===== config.mk =====
export PLATFORM = ihp-sg13g2
export DESIGN_NAME = reg_file
export DESIGN_NICKNAME = d
export VERILOG_FILES = /design/src/rtl/reg_file_pkg.sv /design/src/rtl/reg_file_rd_port.sv /design/src/rtl/reg_file.sv
export SDC_FILE = /design/constraint.sdc
export NUM_CORES = 1
export LEC_CHECK = 0
export BUFFER_PORTS_ARGS = -buffer_cell sg13g2_buf_2
export CORE_MARGIN = 22
export CORE_UTILIZATION = 60
export DETAILED_ROUTE_END_ITERATION = 7
export PLACE_DENSITY = 0.82
export RECOVER_POWER = 25
export SYNTH_ARGS = -nofsm -noshare
export SYNTH_HDL_FRONTEND = slang
export SYNTH_SLANG_ARGS = --single-unit

===== constraint.sdc =====
create_clock -name clk -period 1.93 [get_ports clk]
set_input_delay 0.2895 -clock clk [delete_from_list [all_inputs] [get_ports clk]]
set_output_delay 0.2895 -clock clk [all_outputs]
set_load 0.01 [all_outputs]

===== src/rtl/reg_file_pkg.sv =====
// Shared sizing, types and reset constant for the 8 x 16-bit general-purpose register file.
package reg_file_pkg;

  localparam int unsigned DATA_W   = 16;
  localparam int unsigned ADDR_W   = 3;
  localparam int unsigned NUM_REGS = 2 ** ADDR_W;

  typedef logic [ADDR_W-1:0] reg_idx_t;
  typedef logic [DATA_W-1:0] reg_data_t;

  localparam reg_data_t RESET_VALUE = '0;

endpackage


===== src/rtl/reg_file_rd_port.sv =====
// One registered read port: select mux, optional write-through forward, en-gated output flop.
// Optional feature macro: REG_FILE_WRITE_BYPASS_EN (forward same-edge write data on a collision).
module reg_file_rd_port #(
  parameter int unsigned DATA_W = reg_file_pkg::DATA_W,
  parameter int unsigned ADDR_W = reg_file_pkg::ADDR_W
) (
  input  logic              clk,
  input  logic              rst,
  input  logic              en,
  input  logic [ADDR_W-1:0] sel,
  input  logic [DATA_W-1:0] regs [2**ADDR_W],
`ifdef REG_FILE_WRITE_BYPASS_EN
  input  logic              wr_en,
  input  logic [ADDR_W-1:0] wr_sel,
  input  logic [DATA_W-1:0] wr_data,
`endif
  output logic [DATA_W-1:0] data
);
  import reg_file_pkg::*;

  logic [DATA_W-1:0] data_q;
  logic [DATA_W-1:0] data_d;

  // Hold when stalled; otherwise sample the selected register (or the in-flight write).
  always_comb begin
    data_d = data_q;
    if (en) begin
      data_d = regs[sel];
`ifdef REG_FILE_WRITE_BYPASS_EN
      if (wr_en && (wr_sel == sel)) begin
        data_d = wr_data;
      end
`endif
    end
  end

  always_ff @(posedge clk) begin
    if (rst) begin
      data_q <= DATA_W'(RESET_VALUE);
    end else begin
      data_q <= data_d;
    end
  end

  assign data = data_q;

endmodule


===== src/rtl/reg_file.sv =====
// 8 x 16-bit register file: one write port (D), two registered read ports (A, B), global stall enable.
// Optional feature macro: REG_FILE_WRITE_BYPASS_EN (read ports forward dataD on a select collision).
module reg_file #(
  parameter int unsigned DATA_W = reg_file_pkg::DATA_W,
  parameter int unsigned ADDR_W = reg_file_pkg::ADDR_W
) (
  input  logic              clk,
  input  logic              rst,
  input  logic              en,
  input  logic              we,
  input  logic [ADDR_W-1:0] selA,
  input  logic [ADDR_W-1:0] selB,
  input  logic [ADDR_W-1:0] selD,
  input  logic [DATA_W-1:0] dataD,
  output logic [DATA_W-1:0] dataA,
  output logic [DATA_W-1:0] dataB
);
  import reg_file_pkg::*;

  localparam int unsigned N_REGS = 2 ** ADDR_W;

  logic [DATA_W-1:0] regs_q [N_REGS];
  logic [DATA_W-1:0] regs_d [N_REGS];
  logic              wr_en;

  assign wr_en = en & we;

  // Write decode: only the selected register changes, and only when not stalled.
  always_comb begin
    regs_d = regs_q;
    if (wr_en) begin
      regs_d[selD] = dataD;
    end
  end

  always_ff @(posedge clk) begin
    if (rst) begin
      for (int i = 0; i < int'(N_REGS); i++) begin
        regs_q[i] <= DATA_W'(RESET_VALUE);
      end
    end else begin
      regs_q <= regs_d;
    end
  end

  reg_file_rd_port #(.DATA_W(DATA_W), .ADDR_W(ADDR_W)) u_rd_a (
    .clk     (clk),
    .rst     (rst),
    .en      (en),
    .sel     (selA),
    .regs    (regs_q),
`ifdef REG_FILE_WRITE_BYPASS_EN
    .wr_en   (wr_en),
    .wr_sel  (selD),
    .wr_data (dataD),
`endif
    .data    (dataA)
  );

  reg_file_rd_port #(.DATA_W(DATA_W), .ADDR_W(ADDR_W)) u_rd_b (
    .clk     (clk),
    .rst     (rst),
    .en      (en),
    .sel     (selB),
    .regs    (regs_q),
`ifdef REG_FILE_WRITE_BYPASS_EN
    .wr_en   (wr_en),
    .wr_sel  (selD),
    .wr_data (dataD),
`endif
    .data    (dataB)
  );

endmodule


* Yosys cells after proc, flatten, opt, wreduce, memory -nomap -nowiden
Cells that the tools add are included.
** Operators by class
- $lt $le $gt $ge :: 4
- Muxes and demuxes :: 9
- Bitwise operators :: 4
- Reductions and logical operators :: 1
** Operators by type and width (number)
- bitwise mux 128 bit :: 1
- binary-select mux 16 bit (select 3 bit) :: 2
- 2-to-1 mux 16 bit :: 5
- demux 16 bit (select 3 bit) :: 1
- >= comparator 4 bit (second input constant) :: 3
- NOT 3 -> 4 bit :: 3
- less-than comparator 4 x 1 -> 1 bit (second input constant) :: 1
- AND 1 bit :: 1
- logical AND 1 bit :: 1
** Word-level totals
- Register bits after elaboration :: 160
- Input bits :: 29
- Output and inout port bits :: 32
- Word-level logic and storage cells :: 28

* Longest topological paths before layout
Gate-level depths: netlist of run 1.
- Depth in word-level cells :: 6
- Depth in mapped cells :: 8
- Gate-level depth less buffers :: 4

* Cells and area by module
From an unflattened synthesis of run 1, not the netlist that was laid out.
** Unflattened totals
- Cells, all modules :: 896
- Area, all modules :: 18051.5 um^2
** By module, submodules not included
- reg_file :: instances 1, cells an instance 462, area an instance 10739.4 um^2, seq. area each 6270.6 um^2
- reg_file_rd_port :: instances 2, cells an instance 217, area an instance 3656.0 um^2, seq. area each 783.8 um^2

* Worst setup path before layout of run 1
No wires, ideal clock.
- Path kind :: input port to flip-flop
- Start point :: in selB[0]
- End point :: reg u_rd_b.data_q[10] (netlist: u_rd_b.data[10])
- Setup time :: 0.124 ns
- Arrival :: 0.981 ns
- Required time :: 1.806 ns
- Path slack :: 0.825 ns
- Stages on the path :: 4
- Buffers on the path :: 2
- Cells stage by stage :: buf_2 > buf_2 > mux4_1 > a21oi_1
** Between the ends
- Longest elaborated chain between the ends :: 4
** RTL lines
- start, declared :: line reg_file.sv:12 : input logic [ADDR_W-1:0] selB,
- NOT 3 -> 4 bit (not written as such) :: line reg_file_rd_port.sv:28 : data_d = regs[sel];
- binary-select mux 16 bit (select 3 bit) :: line reg_file_rd_port.sv:28
- 2-to-1 mux 16 bit (not written as such) (2 in series) :: line reg_file_rd_port.sv:28
- end signal, assigned :: line reg_file_rd_port.sv:39 : data_q <= DATA_W'(RESET_VALUE);
- end signal, assigned :: line reg_file_rd_port.sv:41 : data_q <= data_d;
- end, declared :: line reg_file_rd_port.sv:21 : logic [DATA_W-1:0] data_q;
No other way between the ends. The select of a mux whose other input is x is not followed.
A chain may end at the register's enable or synchronous reset.

* Worst setup path after layout of run 1
- Start point :: in en
- End point :: reg regs_q[122] in the netlist's numbering
** Between the ends
- Longest elaborated chain between the ends :: 1
** RTL lines
- start, declared :: line reg_file.sv:9 : input logic en,
- AND 1 bit :: line reg_file.sv:26 : assign wr_en = en & we;
- end signal, assigned by index :: line reg_file.sv:39 : regs_q[i] <= DATA_W'(RESET_VALUE);
- end signal, assigned :: line reg_file.sv:42 : regs_q <= regs_d;
- end, declared :: line reg_file.sv:22 : logic [DATA_W-1:0] regs_q [N_REGS];
No other way between the ends.

==> results of run 1 <==
-- per-stage QoR --
step	instances	cell area [um2]	hold WS [ps]	worst slack, ps	total power, mW
global route	1306	19500	124	454	8.99
global placement	1255	18100	292	461	5.21
CTS	1306	19600	116	808	8.77
detailed placement	1257	18100	300	415	5.23
finish	1306	19500	138	551	8.77
floorplan	1183	17700	283	825	5.06
-- final cells by class --
cell class	count	area share [%]
Tie cell	160	5.95
Inverter	1	0.0279
Multi-Input combinational cell	756	38.7
Timing Repair Buffer	180	7.42
Clock buffer	49	7.71
Sequential cell	160	40.2
-- sequential cells by signal, indices dropped and copies added (netlist names) --
signal and count:
u_rd_a.data 16, regs_q 128, u_rd_b.data 16
-- how the worst max path moves through the flow --
stage,start,end,slack (ps)
floorplan,selB[0],u_rd_b.data[10]$_SDFFE_PP0P_,830
global placement,en,u_rd_a.data[4]$_SDFFE_PP0P_,460
detailed placement,en,u_rd_b.data[7]$_SDFFE_PP0P_,410
CTS,en,u_rd_b.data[7]$_SDFFE_PP0P_,810
global route,en,regs_q[116]$_SDFFE_PP0P_,450
finish,en,regs_q[122]$_SDFFE_PP0P_,550
-- critical path, cell delays in order --
cell	delay, ps
buf_1	150
nand2b_1	220
nor3_1	330
buf_1	250
buf_1	200
nand2b_1	110
a21oi_1	60
-- logic make-up (layout without fill, tap and decap cells) --
group / Yosys count / after routing / share of synthesized area (%)
mux: 32 / 32 / 7.37
compound gates: 320 / 320 / 18.3
flops: 160 / 160 / 47.4
other cells: 1 / 160 / 0.0439
simple gates: 404 / 404 / 20.2
buf+inv: 107 / 230 / 6.72
-- cell usage in the layout (no fill, tap or decap), drive strengths merged, types with 2 or more instances in the layout --
cell and n:
o21ai 160, nor3 4, nand2b 162, or2 4, nand2 226, or3 2, a21oi 160, buf 229
mux4 32, nor2 4, tiehi 160, dfrbpq 160
-- per-layer routing --
layer   vias up  share of wire, %  GRT usage (%)  wire length [um]
Metal5        -             0.042              0                15
Metal4        2               4.5          0.230              1620
Metal3      266                47           17.9             16700
Metal2     3707                49           26.0             17500
Metal1     4025                 -              -                 -
-- power groups by stage --
| stage | registers (mW) | logic, mW | clock network [mW] |
|---|---|---|---|
| final | 4.62 | 0.585 | 3.56 |
| after global routing | 4.62 | 0.640 | 3.73 |
| after CTS | 4.62 | 0.578 | 3.57 |
| after detailed placement | 4.66 | 0.574 | 0 |
| after global placement | 4.65 | 0.560 | 0 |
| after floorplan | 4.65 | 0.405 | 0 |
==> results.md, run 1 <==
- Outcome: complete, but fails checks
- Violated checks: max-fanout violations
- Vias: 8000
- Starting Density: 61.5%
- Vias in the first global route: 7977
- Predominant post-synthesis flop cell: dfrbpq_1
- Sequential element share of the synthesized area: 47.4%
- CORE AREA: 26900 um2
- Avg WL per Cell: 27.4 um
- Clk buf depth: 3
- R2R setup slack: 1090 ps
- Grt total ovfl: 0
- P_sw: 1.50 mW
- Setup TNS: 0 ps
- CP Launch Type: input port
- Htree depth: 5
- Slew margin rel.: 77.1%
- Clock Sinks: 160
- Worst Skew: 4.18 ps
- Worst-path maximum fanout: 8
- Peak supply drop: 14.5 mV
- Count leader, synth: nand2_1
- Post-CTS Setup Repair Bufs: 0
- Slew at the pin with the worst max-slew slack: 574 ps
- Hold Path End: regs_q[28]$_SDFFE_PP0P_
- Tcrit/Tclk final: 71.4%
- Die Ht: 210 um
- TritonCTS buffer count: 49
- Post-route DRC: 0
- FILL cells: 1218
- Final Slew Violations: 0
- Max Cap Viol: 0
- Clock transition at path regs: 20 ps
- Critical Path End Type: register
- N_taps: 0
- Final core area utilization: 72.5%
- Number of port buffers: 60
- Final HPWL DP: 26900 um
- Synthesized instance count: 1024
- Pwr/cell area: 449 nW/um2
- Rows: 43
- Worst EP arrival: 1620 ps
- Seq cells post-synth: 160
- Die W: 210 um
- Post-route ant nets: 0
- Ports: 61
- Post_cts resized: 0
- Switch share: 17.1%
- DRT Pass-1 Iters: 5
- Die area: 44100 um2
- Vias/cell: 6.13
- Top post-synthesis cells by area: dfrbpq_1 (47%), nand2_1 (9.4%), nand2b_1 (8.8%)
- N_diodes: 0
- All-layer global routing usage: 10.8%
- Biggest area consumer among synthesized cells: dfrbpq_1
- Area growth syn-to-layout: 17.9%
- Pint: 7.27 mW
- Largest net degree at the start of global routing: 17
- Total wire length: 35800 um
- Netlist cell types: 21
- Max-fanout violation count: 1
- Register Area: 7840 um2
- Hold path startpoint: rst
- Initial antenna violation count: 0
- TritonCTS clock tree: done
- Synthesized area: 16500 um2
- Worst r2r src: regs_q[6]$_SDFFE_PP0P_
- Worst-Skew Late Latency: 370 ps
- Avg Cell Area, Syn: 16.2 um2
- Final hold viol count: 0
- Leak: 581 nW
- Period minus WS final: 1380 ps
- Share of the synthesized area in the top cell type: 47.4%
- # setup viols final: 0
- Share of cells above drive strength 1: 11.6%
- Root buffer cell: buf_8
- Routability cong.: 0.537
- WS Path Type: input port to register
- Sequential Power Share: 52.7%
- Required time worst endpoint: 2180 ps
- Min-delay worst type: input port to register
- Synth Warn #: 1
- Fmax: 725 MHz
- Area occupied by multi-input gates: 7560 um2
- RSZ-0062 raised after global routing: no
- Reg-to-reg endpoint: u_rd_b.data[6]$_SDFFE_PP0P_
- DRT iter0 DRCs: 515
- Hold path depth: 2
- First-pass GRT wire length: 55100 um
- Nets: 1337
- Synth top cells by count: nand2_1 (215), nand2b_1 (161), dfrbpq_1 (160), o21ai_1 (160), a21oi_1 (138)
- Worst Reg-to-Reg Cells: 4
- Clock share of power: 40.6%
- Post-CTS Hold Fix Bufs: 0
- Logic pwr share: 6.7%
Note: power is estimated with default switching activity, not from simulation.
==> run 2: changes to the inputs <==
--- a/config.mk
+++ b/config.mk
@@ -5,6 +5,7 @@
 export SDC_FILE = /design/constraint.sdc
 export NUM_CORES = 1
 export LEC_CHECK = 0
+export ABC_AREA = 1
 export BUFFER_PORTS_ARGS = -buffer_cell sg13g2_buf_2
 export CORE_MARGIN = 22
 export CORE_UTILIZATION = 60
==> constraint.sdc (replaced) <==
create_clock -name clk -period 1.3 [get_ports clk]
set_input_delay 0.195 -clock clk [delete_from_list [all_inputs] [get_ports clk]]
set_output_delay 0.195 -clock clk [all_outputs]
set_load 0.01 [all_outputs]
==> run 2 against run 1 <==
  * The run still ends with max-fanout violations unresolved
  * Final cell count grew 20%
  * Combinational power increased by 85%
  * Count of clock-buffer cells in the layout unchanged
  * Synthesized cell count up 23%
  * Clock power grew 49%
  * Hold slack worse by 55 ps
  * Cell area increased by 4.6%
  * Register-to-register slack got worse by 630 ps
  * Critical path depth unchanged
  * Synthesized area grew 1.7%
  * Power is 52% higher
  * Flip-flop and latch count stayed put
==> results.md, run 2 <==
- Outcome: complete, but fails checks
- Violated checks: max-fanout violations
- Crit path top cell by count: buf_1
- Biggest area consumer among synthesized cells: dfrbpq_1
- Rows: 44 (+2.3%)
- Routability cong.: 0.548 (+2.1%)
- Total wire length: 39800 um (+11%)
- WS Path Type: input port to register
- Final core area utilization: 73.5% (+0.99 points)
- Clock share of power: 39.9% (-0.7 points)
- Sequential Power Share: 51.9% (-0.8 points)
- Post-CTS Hold Fix Bufs: 0 (unchanged)
- # setup viols final: 0 (unchanged)
- Vias in the first global route: 9011 (+13%)
- Post-route DRC: 0 (unchanged)
- Sequential element share of the synthesized area: 46.6% (-0.80 points)
- Clk buf depth: 3 (unchanged)
- Metal2 WL: 18600 um (+6.3%)
- CP max-delay cell: buf_1
- DRT Pass-1 Iters: 5 (unchanged)
- GR Metal4 Demand/Resource: 0.399% (+0.17 points)
- Worst-path maximum fanout: 8 (unchanged)
- Tcrit/Tclk final: 80.5%
- First-pass GRT wire length: 62100 um (+13%)
- Final hold viol count: 0 (unchanged)
- Post-CTS Setup Repair Bufs: 0 (unchanged)
- Predominant post-synthesis flop cell: dfrbpq_1
- Synthesized area: 16800 um2 (+1.7%)
- Worst Reg-to-Reg Cells: 6 (+2)
- Netlist cell types: 17 (-19%)
- Synthesized instance count: 1256 (+23%)
- DRT iter0 DRCs: 732 (+42%)
- TritonCTS buffer count: 49 (unchanged)
- Top reg by flops: regs_q
- Die W: 211 um (+0.67%)
- Die area: 44700 um2 (+1.4%)
- Worst EP arrival: 1290 ps (-330 ps)
- P_sw: 2.42 mW (+61%)
- Max-fanout violation count: 1 (unchanged)
- Max Cap Viol: 0 (unchanged)
- CP Launch Type: input port
- Critical Path Max Stage Delay: 300 ps (-30 ps)
- Setup TNS: 0 ps (unchanged)
- Avg Cell Area, Syn: 13.4 um2 (-17%)
- Vias: 9296 (+16%)
- Worst Skew: 5.31 ps (+1.13 ps)
- Grt total ovfl: 0 (unchanged)
- RSZ-0062 raised after global routing: no
- Metal3 Track Usage GR: 19.6% (+1.7 points)
- All-layer global routing usage: 12.0% (+1.2 points)
- Peak supply drop: 15.2 mV (+4.6%)
- Number of port buffers: 60 (unchanged)
- Logic pwr share: 8.1% (+1.4 points)
- Seq cells post-synth: 160 (unchanged)
- Nets: 1604 (+20%)
- Final HPWL DP: 30300 um (+13%)
- Switch share: 18.2% (+1.1 points)
- Leak: 587 nW (+0.96%)
- Slew margin rel.: 87.6% (+10 points)
- Critical Path End Type: register
- Synth Warn #: 1 (unchanged)
- Share of cells above drive strength 1: 10.8% (-0.75 points)
- Post-route insts no fill: 1573 (+20%)
- Root buffer cell: buf_8
- N_diodes: 0 (unchanged)
- Post-placement cell count: 1524 (+21%)
- Area growth syn-to-layout: 21.3%
- TritonCTS clock tree: done
- Pwr/cell area: 651 nW/um2 (+45%)
- Synth top cells by count: nand2_1 (289), a21oi_1 (160), dfrbpq_1 (160), nand3_1 (160), o21ai_1 (160)
- Htree depth: 5 (unchanged)
- Worst path top cell family by delay: buffers and inverters
- Required time worst endpoint: 1540 ps (-640 ps)
- Post_cts resized: 0 (unchanged)
- Crit-path cells: buf_2 -> inv_1 -> buf_1 -> buf_1 -> buf_1 -> o21ai_1 -> a21oi_1
- Slew at the pin with the worst max-slew slack: 312 ps (-262 ps)
- Share of the synthesized area in the top cell type: 46.6% (-0.80 points)
- Ports: 61 (unchanged)
- Top Usage Layer GRT: Metal2
- Initial antenna violation count: 0 (unchanged)
- R2R setup slack: 460 ps (-630 ps)
- Final Slew Violations: 0 (unchanged)
- Top post-synthesis cells by area: dfrbpq_1 (47%), nand2_1 (12%), a21oi_1 (8.6%)
- Count leader, synth: nand2_1
- Pint: 10.9 mW (+50%)
- Metal2 Usage GRT: 29.2% (+3.2 points)
- N_taps: 0 (unchanged)
- Die Ht: 211 um (+0.67%)
- Most common library cell in the layout ignoring fill and taps: nand2_1
- Largest net degree at the start of global routing: 17 (unchanged)
- Starting Density: 60.6% (-0.90 points)
- Clock transition at path regs: 30 ps (about the same)
- CORE AREA: 27800 um2 (+3.2%)
- Post-route ant nets: 0 (unchanged)
- Vias/cell: 5.91 (-3.5%)
- Worst-Skew Late Latency: 370 ps (about the same)
- Critical path depth: 7 (unchanged)
- Worst path bufs/invs: 5 (+2)
- Metal3 WL post-DR: 18500 um (+11%)
- Fmax: 956 MHz
- Avg WL per Cell: 25.3 um (-7.7%)
- Metal4 Wirelength: 2670 um (+65%)
- Clock Sinks: 160 (unchanged)
- Hold path depth: 4 (+2)
- Largest register FFs: 128 (unchanged)
- Min-delay worst type: input port to register
- Period minus WS final: 1050 ps
[run 2: changes by cell type after synthesis, sizes merged]
cell	before	now
inv	1	136
nor3	4	0
or2	4	0
nand2b	162	0
nor2b	0	35
nor2	4	34
buf	106	112
nand3	1	160
or3	2	0
nand3b	1	0
nand2	226	298
mux4	32	0
[run 2: per-stage QoR]
step	cell area (um2)	worst slack, ps	power, mW	hold WS [ps]
after floorplan	18000	456	7.64	277
after global placement	19000	128	7.97	288
after detailed placement	19000	108	8.01	295
after CTS	20500	414	13.3	38.0
after global routing	20400	194	13.6	79.9
final	20400	254	13.3	82.3
[run 2: cells by family after synthesis]
logic type,after synthesis,synth area share [%]
AND/OR/NAND/NOR,527,25.1
AO/OA/AOI/OAI,320,17.2
buffers and inverters,248,11.1
flip-flops,160,46.6
other,1,0.0431
[run 2: layer usage]
metal	part of all wire, %	vias to the layer above
Metal1	-	4679
Metal2	47	4138
Metal3	46	466
Metal4	6.7	13
Metal5	0.16	-
[run 2: tightest hold or removal path, delay by kind of cell]
family | cells | cell delay [ps]
compound gates | 2 | 90
buf+inv | 2 | 130
[run 2: power groups by stage]
stage               sequential, mW  clock [mW]  combinational (mW)
floorplan                     6.96           0               0.675
global placement              6.95           0                1.02
detailed placement            6.96           0                1.05
CTS                           6.90        5.30                1.06
global route                  6.91        5.53                1.20
finish                        6.90        5.31                1.08
[run 2: final timing paths]
path                            start                           to
min                               rst  u_rd_a.data[3]$_SDFFE_PP0P_
max                               rst      regs_q[20]$_SDFFE_PP0P_
max reg2reg   regs_q[97]$_SDFFE_PP0P_  u_rd_a.data[1]$_SDFFE_PP0P_
min reg2reg  regs_q[108]$_SDFFE_PP0P_     regs_q[108]$_SDFFE_PP0P_
[run 2: final cells by class]
class,count,area (um2)
Timing Repair Buffer,221,2050
Clock buffer,49,1500
Multi-Input combinational cell,847,7110
Fill cell,1305,7370
Inverter,136,751
Tie cell,160,1160
Sequential cell,160,7840
==> run 3: changes to the inputs <==
==> constraint.sdc (replaced) <==
create_clock -name clk -period 1 [get_ports clk]
set_input_delay 0.15 -clock clk [delete_from_list [all_inputs] [get_ports clk]]
set_output_delay 0.15 -clock clk [all_outputs]
set_load 0.01 [all_outputs]
==> run 3 against run 2 <==
  * First-iteration DRC count decreased by 7.5%
  * Power is 31% higher
  * Final cell count is 2.5% higher
  * Setup slack lost 140 ps
  * Sequential share of layout area down 1.4 points
  * Clock skew up 2.9 ps
  * The flow still finishes with violations (max-fanout violations)
  * Combinational power grew 43%
  * Critical endpoint is now regs_q[74]$_SDFFE_PP0P_
  * Utilization grew 2.7 points
==> results.md, run 3 (same netlist as run 2, synthesis figures left out) <==
- # setup viols final: 0 (unchanged)
- Most common library cell in the layout ignoring fill and taps: nand2_1
- Reg-to-reg endpoint: u_rd_b.data[2]$_SDFFE_PP0P_
- Post_cts resized: 0 (unchanged)
- Vias in the first global route: 9242 (+2.6%)
- Metal4 Wirelength: 2870 um (+7.4%)
- WS Path Type: input port to register
- Ports: 61 (unchanged)
- Worst r2r src: regs_q[98]$_SDFFE_PP0P_
- Starting Density: 60.6% (unchanged)
- Tcrit/Tclk final: 88.9%
- Metal3 WL post-DR: 18900 um (+2.2%)
- CP max-delay cell: buf_1
- Post-CTS Setup Repair Bufs: 0 (unchanged)
- First-pass GRT wire length: 63200 um (+1.8%)
- Number of port buffers: 60 (unchanged)
- Worst Reg-to-Reg Cells: 6 (unchanged)
- Min-delay worst type: input port to register
- Required time worst endpoint: 1250 ps (-290 ps)
- Pwr/cell area: 823 nW/um2 (+26%)
- Peak supply drop: 15.8 mV (+4.0%)
- P_sw: 3.17 mW (+31%)
- Hold Path End: regs_q[71]$_SDFFE_PP0P_
- Worst path bufs/invs: 3 (-2)
- Worst-Skew Late Latency: 370 ps (about the same)
- Total wire length: 40900 um (+2.8%)
- Fmax: 1120 MHz
- CORE AREA: 27800 um2 (unchanged)
- Final core area utilization: 76.2% (+2.7 points)
- Slew margin rel.: 85.6% (-2.0 points)
- Switch share: 18.2% (+0.018 points)
- Worst path top cell family by delay: buffers and inverters
- Violated checks: max-fanout violations
- Final HPWL DP: 30800 um (+1.7%)
- Hold path startpoint: dataD[7]
- Die area: 44700 um2 (unchanged)
- Period minus WS final: 889 ps
- Post-CTS Hold Fix Bufs: 0 (unchanged)
- FILL cells: 1217 (-6.7%)
- Post-route ant nets: 0 (unchanged)
- Worst EP arrival: 1140 ps (-150 ps)
- Clock share of power: 39.6% (-0.3 points)
- Critical Path Max Stage Delay: 210 ps (-90 ps)
- R2R setup slack: 200 ps (-260 ps)
- Slew at the pin with the worst max-slew slack: 361 ps (+49.2 ps)
- Vias/cell: 5.98 (+1.2%)
- Final hold viol count: 0 (unchanged)
- Metal2 WL: 19100 um (+2.3%)
- Root buffer cell: buf_8
- N_diodes: 0 (unchanged)
- CP Launch Type: input port
- Register Area: 7840 um2 (unchanged)
- Largest register FFs: 128 (unchanged)
- WHS: 46.9 ps (-35.4 ps)
- Worst-path maximum fanout: 8 (unchanged)
- Crit path top cell by count: buf_1
- Max-fanout violation count: 1 (unchanged)
- RSZ-0062 raised after global routing: no
- Die W: 211 um (unchanged)
- Post-route insts no fill: 1612 (+2.5%)
- Clock transition at path regs: 30 ps (about the same)
- Largest net degree at the start of global routing: 17 (unchanged)
- Grt total ovfl: 0 (unchanged)
- Leak: 566 nW (-3.6%)
- TritonCTS clock tree: done
- Share of cells above drive strength 1: 13.5% (+2.7 points)
- Highest metal layer with signal wires: Metal5
- Sequential Power Share: 51.6% (-0.3 points)
- Critical Path End Type: register
- Rows: 44 (unchanged)
- TritonCTS buffer count: 49 (unchanged)
- Hold path depth: 3 (-1)
- Worst Skew: 8.21 ps (+2.90 ps)
- Initial antenna violation count: 0 (unchanged)
- Area occupied by multi-input gates: 7090 um2 (-0.31%)
- Clock Sinks: 160 (unchanged)
- Top reg by flops: regs_q
- DRT iter0 DRCs: 677 (-7.5%)
- DRT Pass-1 Iters: 5 (unchanged)
- Routability cong.: 0.544 (-0.69%)
- Area growth syn-to-layout: 25.8%
- Vias: 9642 (+3.7%)
- N_taps: 0 (unchanged)
- Outcome: complete, but fails checks
- All-layer global routing usage: 12.2% (+0.20 points)
- Post-placement cell count: 1563 (+2.6%)
- Nets: 1643 (+2.4%)
- Final Slew Violations: 0 (unchanged)
- Htree depth: 5 (unchanged)
- Clk buf depth: 3 (unchanged)
- Die Ht: 211 um (unchanged)
- Post-route DRC: 0 (unchanged)
- Setup TNS: 0 ps (unchanged)
- Max Cap Viol: 0 (unchanged)
- Pint: 14.2 mW (+31%)
- Avg WL per Cell: 25.4 um (+0.28%)
- Crit-path cells: buf_2 -> nand2_2 -> nor2b_1 -> nand2_1 -> buf_1 -> buf_1 -> o21ai_1 -> a21oi_1
- Logic pwr share: 8.8% (+0.7 points)
[run 3: per-layer routing]
layer	up-vias	GRT usage (%)
Metal4	14	0.588
Metal1	4756	-
Metal3	492	20.0
Metal2	4380	29.4
Metal5	-	0
[run 3: power groups by stage]
stage / registers (mW) / clock network, mW / logic [mW]
after floorplan: 9.05 / 0 / 0.877
after global placement: 9.04 / 0 / 1.45
after detailed placement: 9.05 / 0 / 1.50
after CTS: 8.98 / 6.90 / 1.52
after global routing: 8.99 / 7.20 / 1.68
final: 8.98 / 6.90 / 1.54
[run 3: worst max path at each step]
stage | startpoint | endpoint | slack [ps] | depth (start not counted)
final | en | regs_q[74]$_SDFFE_PP0P_ | 110 | 8
after global routing | en | regs_q[90]$_SDFFE_PP0P_ | 40 | 8
after CTS | selA[2] | u_rd_a.data[5]$_SDFFE_PP0P_ | 70 | 9
after detailed placement | selA[2] | u_rd_a.data[11]$_SDFFE_PP0P_ | -270 | 10
after global placement | selB[0] | u_rd_b.data[6]$_SDFFE_PP0P_ | -40 | 7
after floorplan | selA[2] | u_rd_a.data[11]$_SDFFE_PP0P_ | 200 | 9
[run 3: layout make-up]
class / count / share of cell area [%]
Inverter: 136 / 3.56
Timing Repair Buffer: 260 / 13.4
Sequential cell: 160 / 37.0
Tie cell: 160 / 5.49
Multi-Input combinational cell: 847 / 33.5
Clock buffer: 49 / 7.11
[run 3: per-stage QoR]
step / instance area (um2) / setup WS [ps] / power [mW]
4_1_cts: 21500 / 68.1 / 17.4
3_5_place_dp: 20000 / -268 / 10.5
2_1_floorplan: 18000 / 201 / 9.93
6_report: 21200 / 111 / 17.4
5_1_grt: 21200 / 44.4 / 17.9
3_3_place_gp: 19900 / -36.1 / 10.5
[run 3: worst register-to-register path, stage delays in order (launching register included)]
cell,delay [ps]
dfrbpq_1,210
nor2_1,60
nor2b_1,70
nand2_1,60
nand3_1,50
nand2_1,120
a21oi_1,100
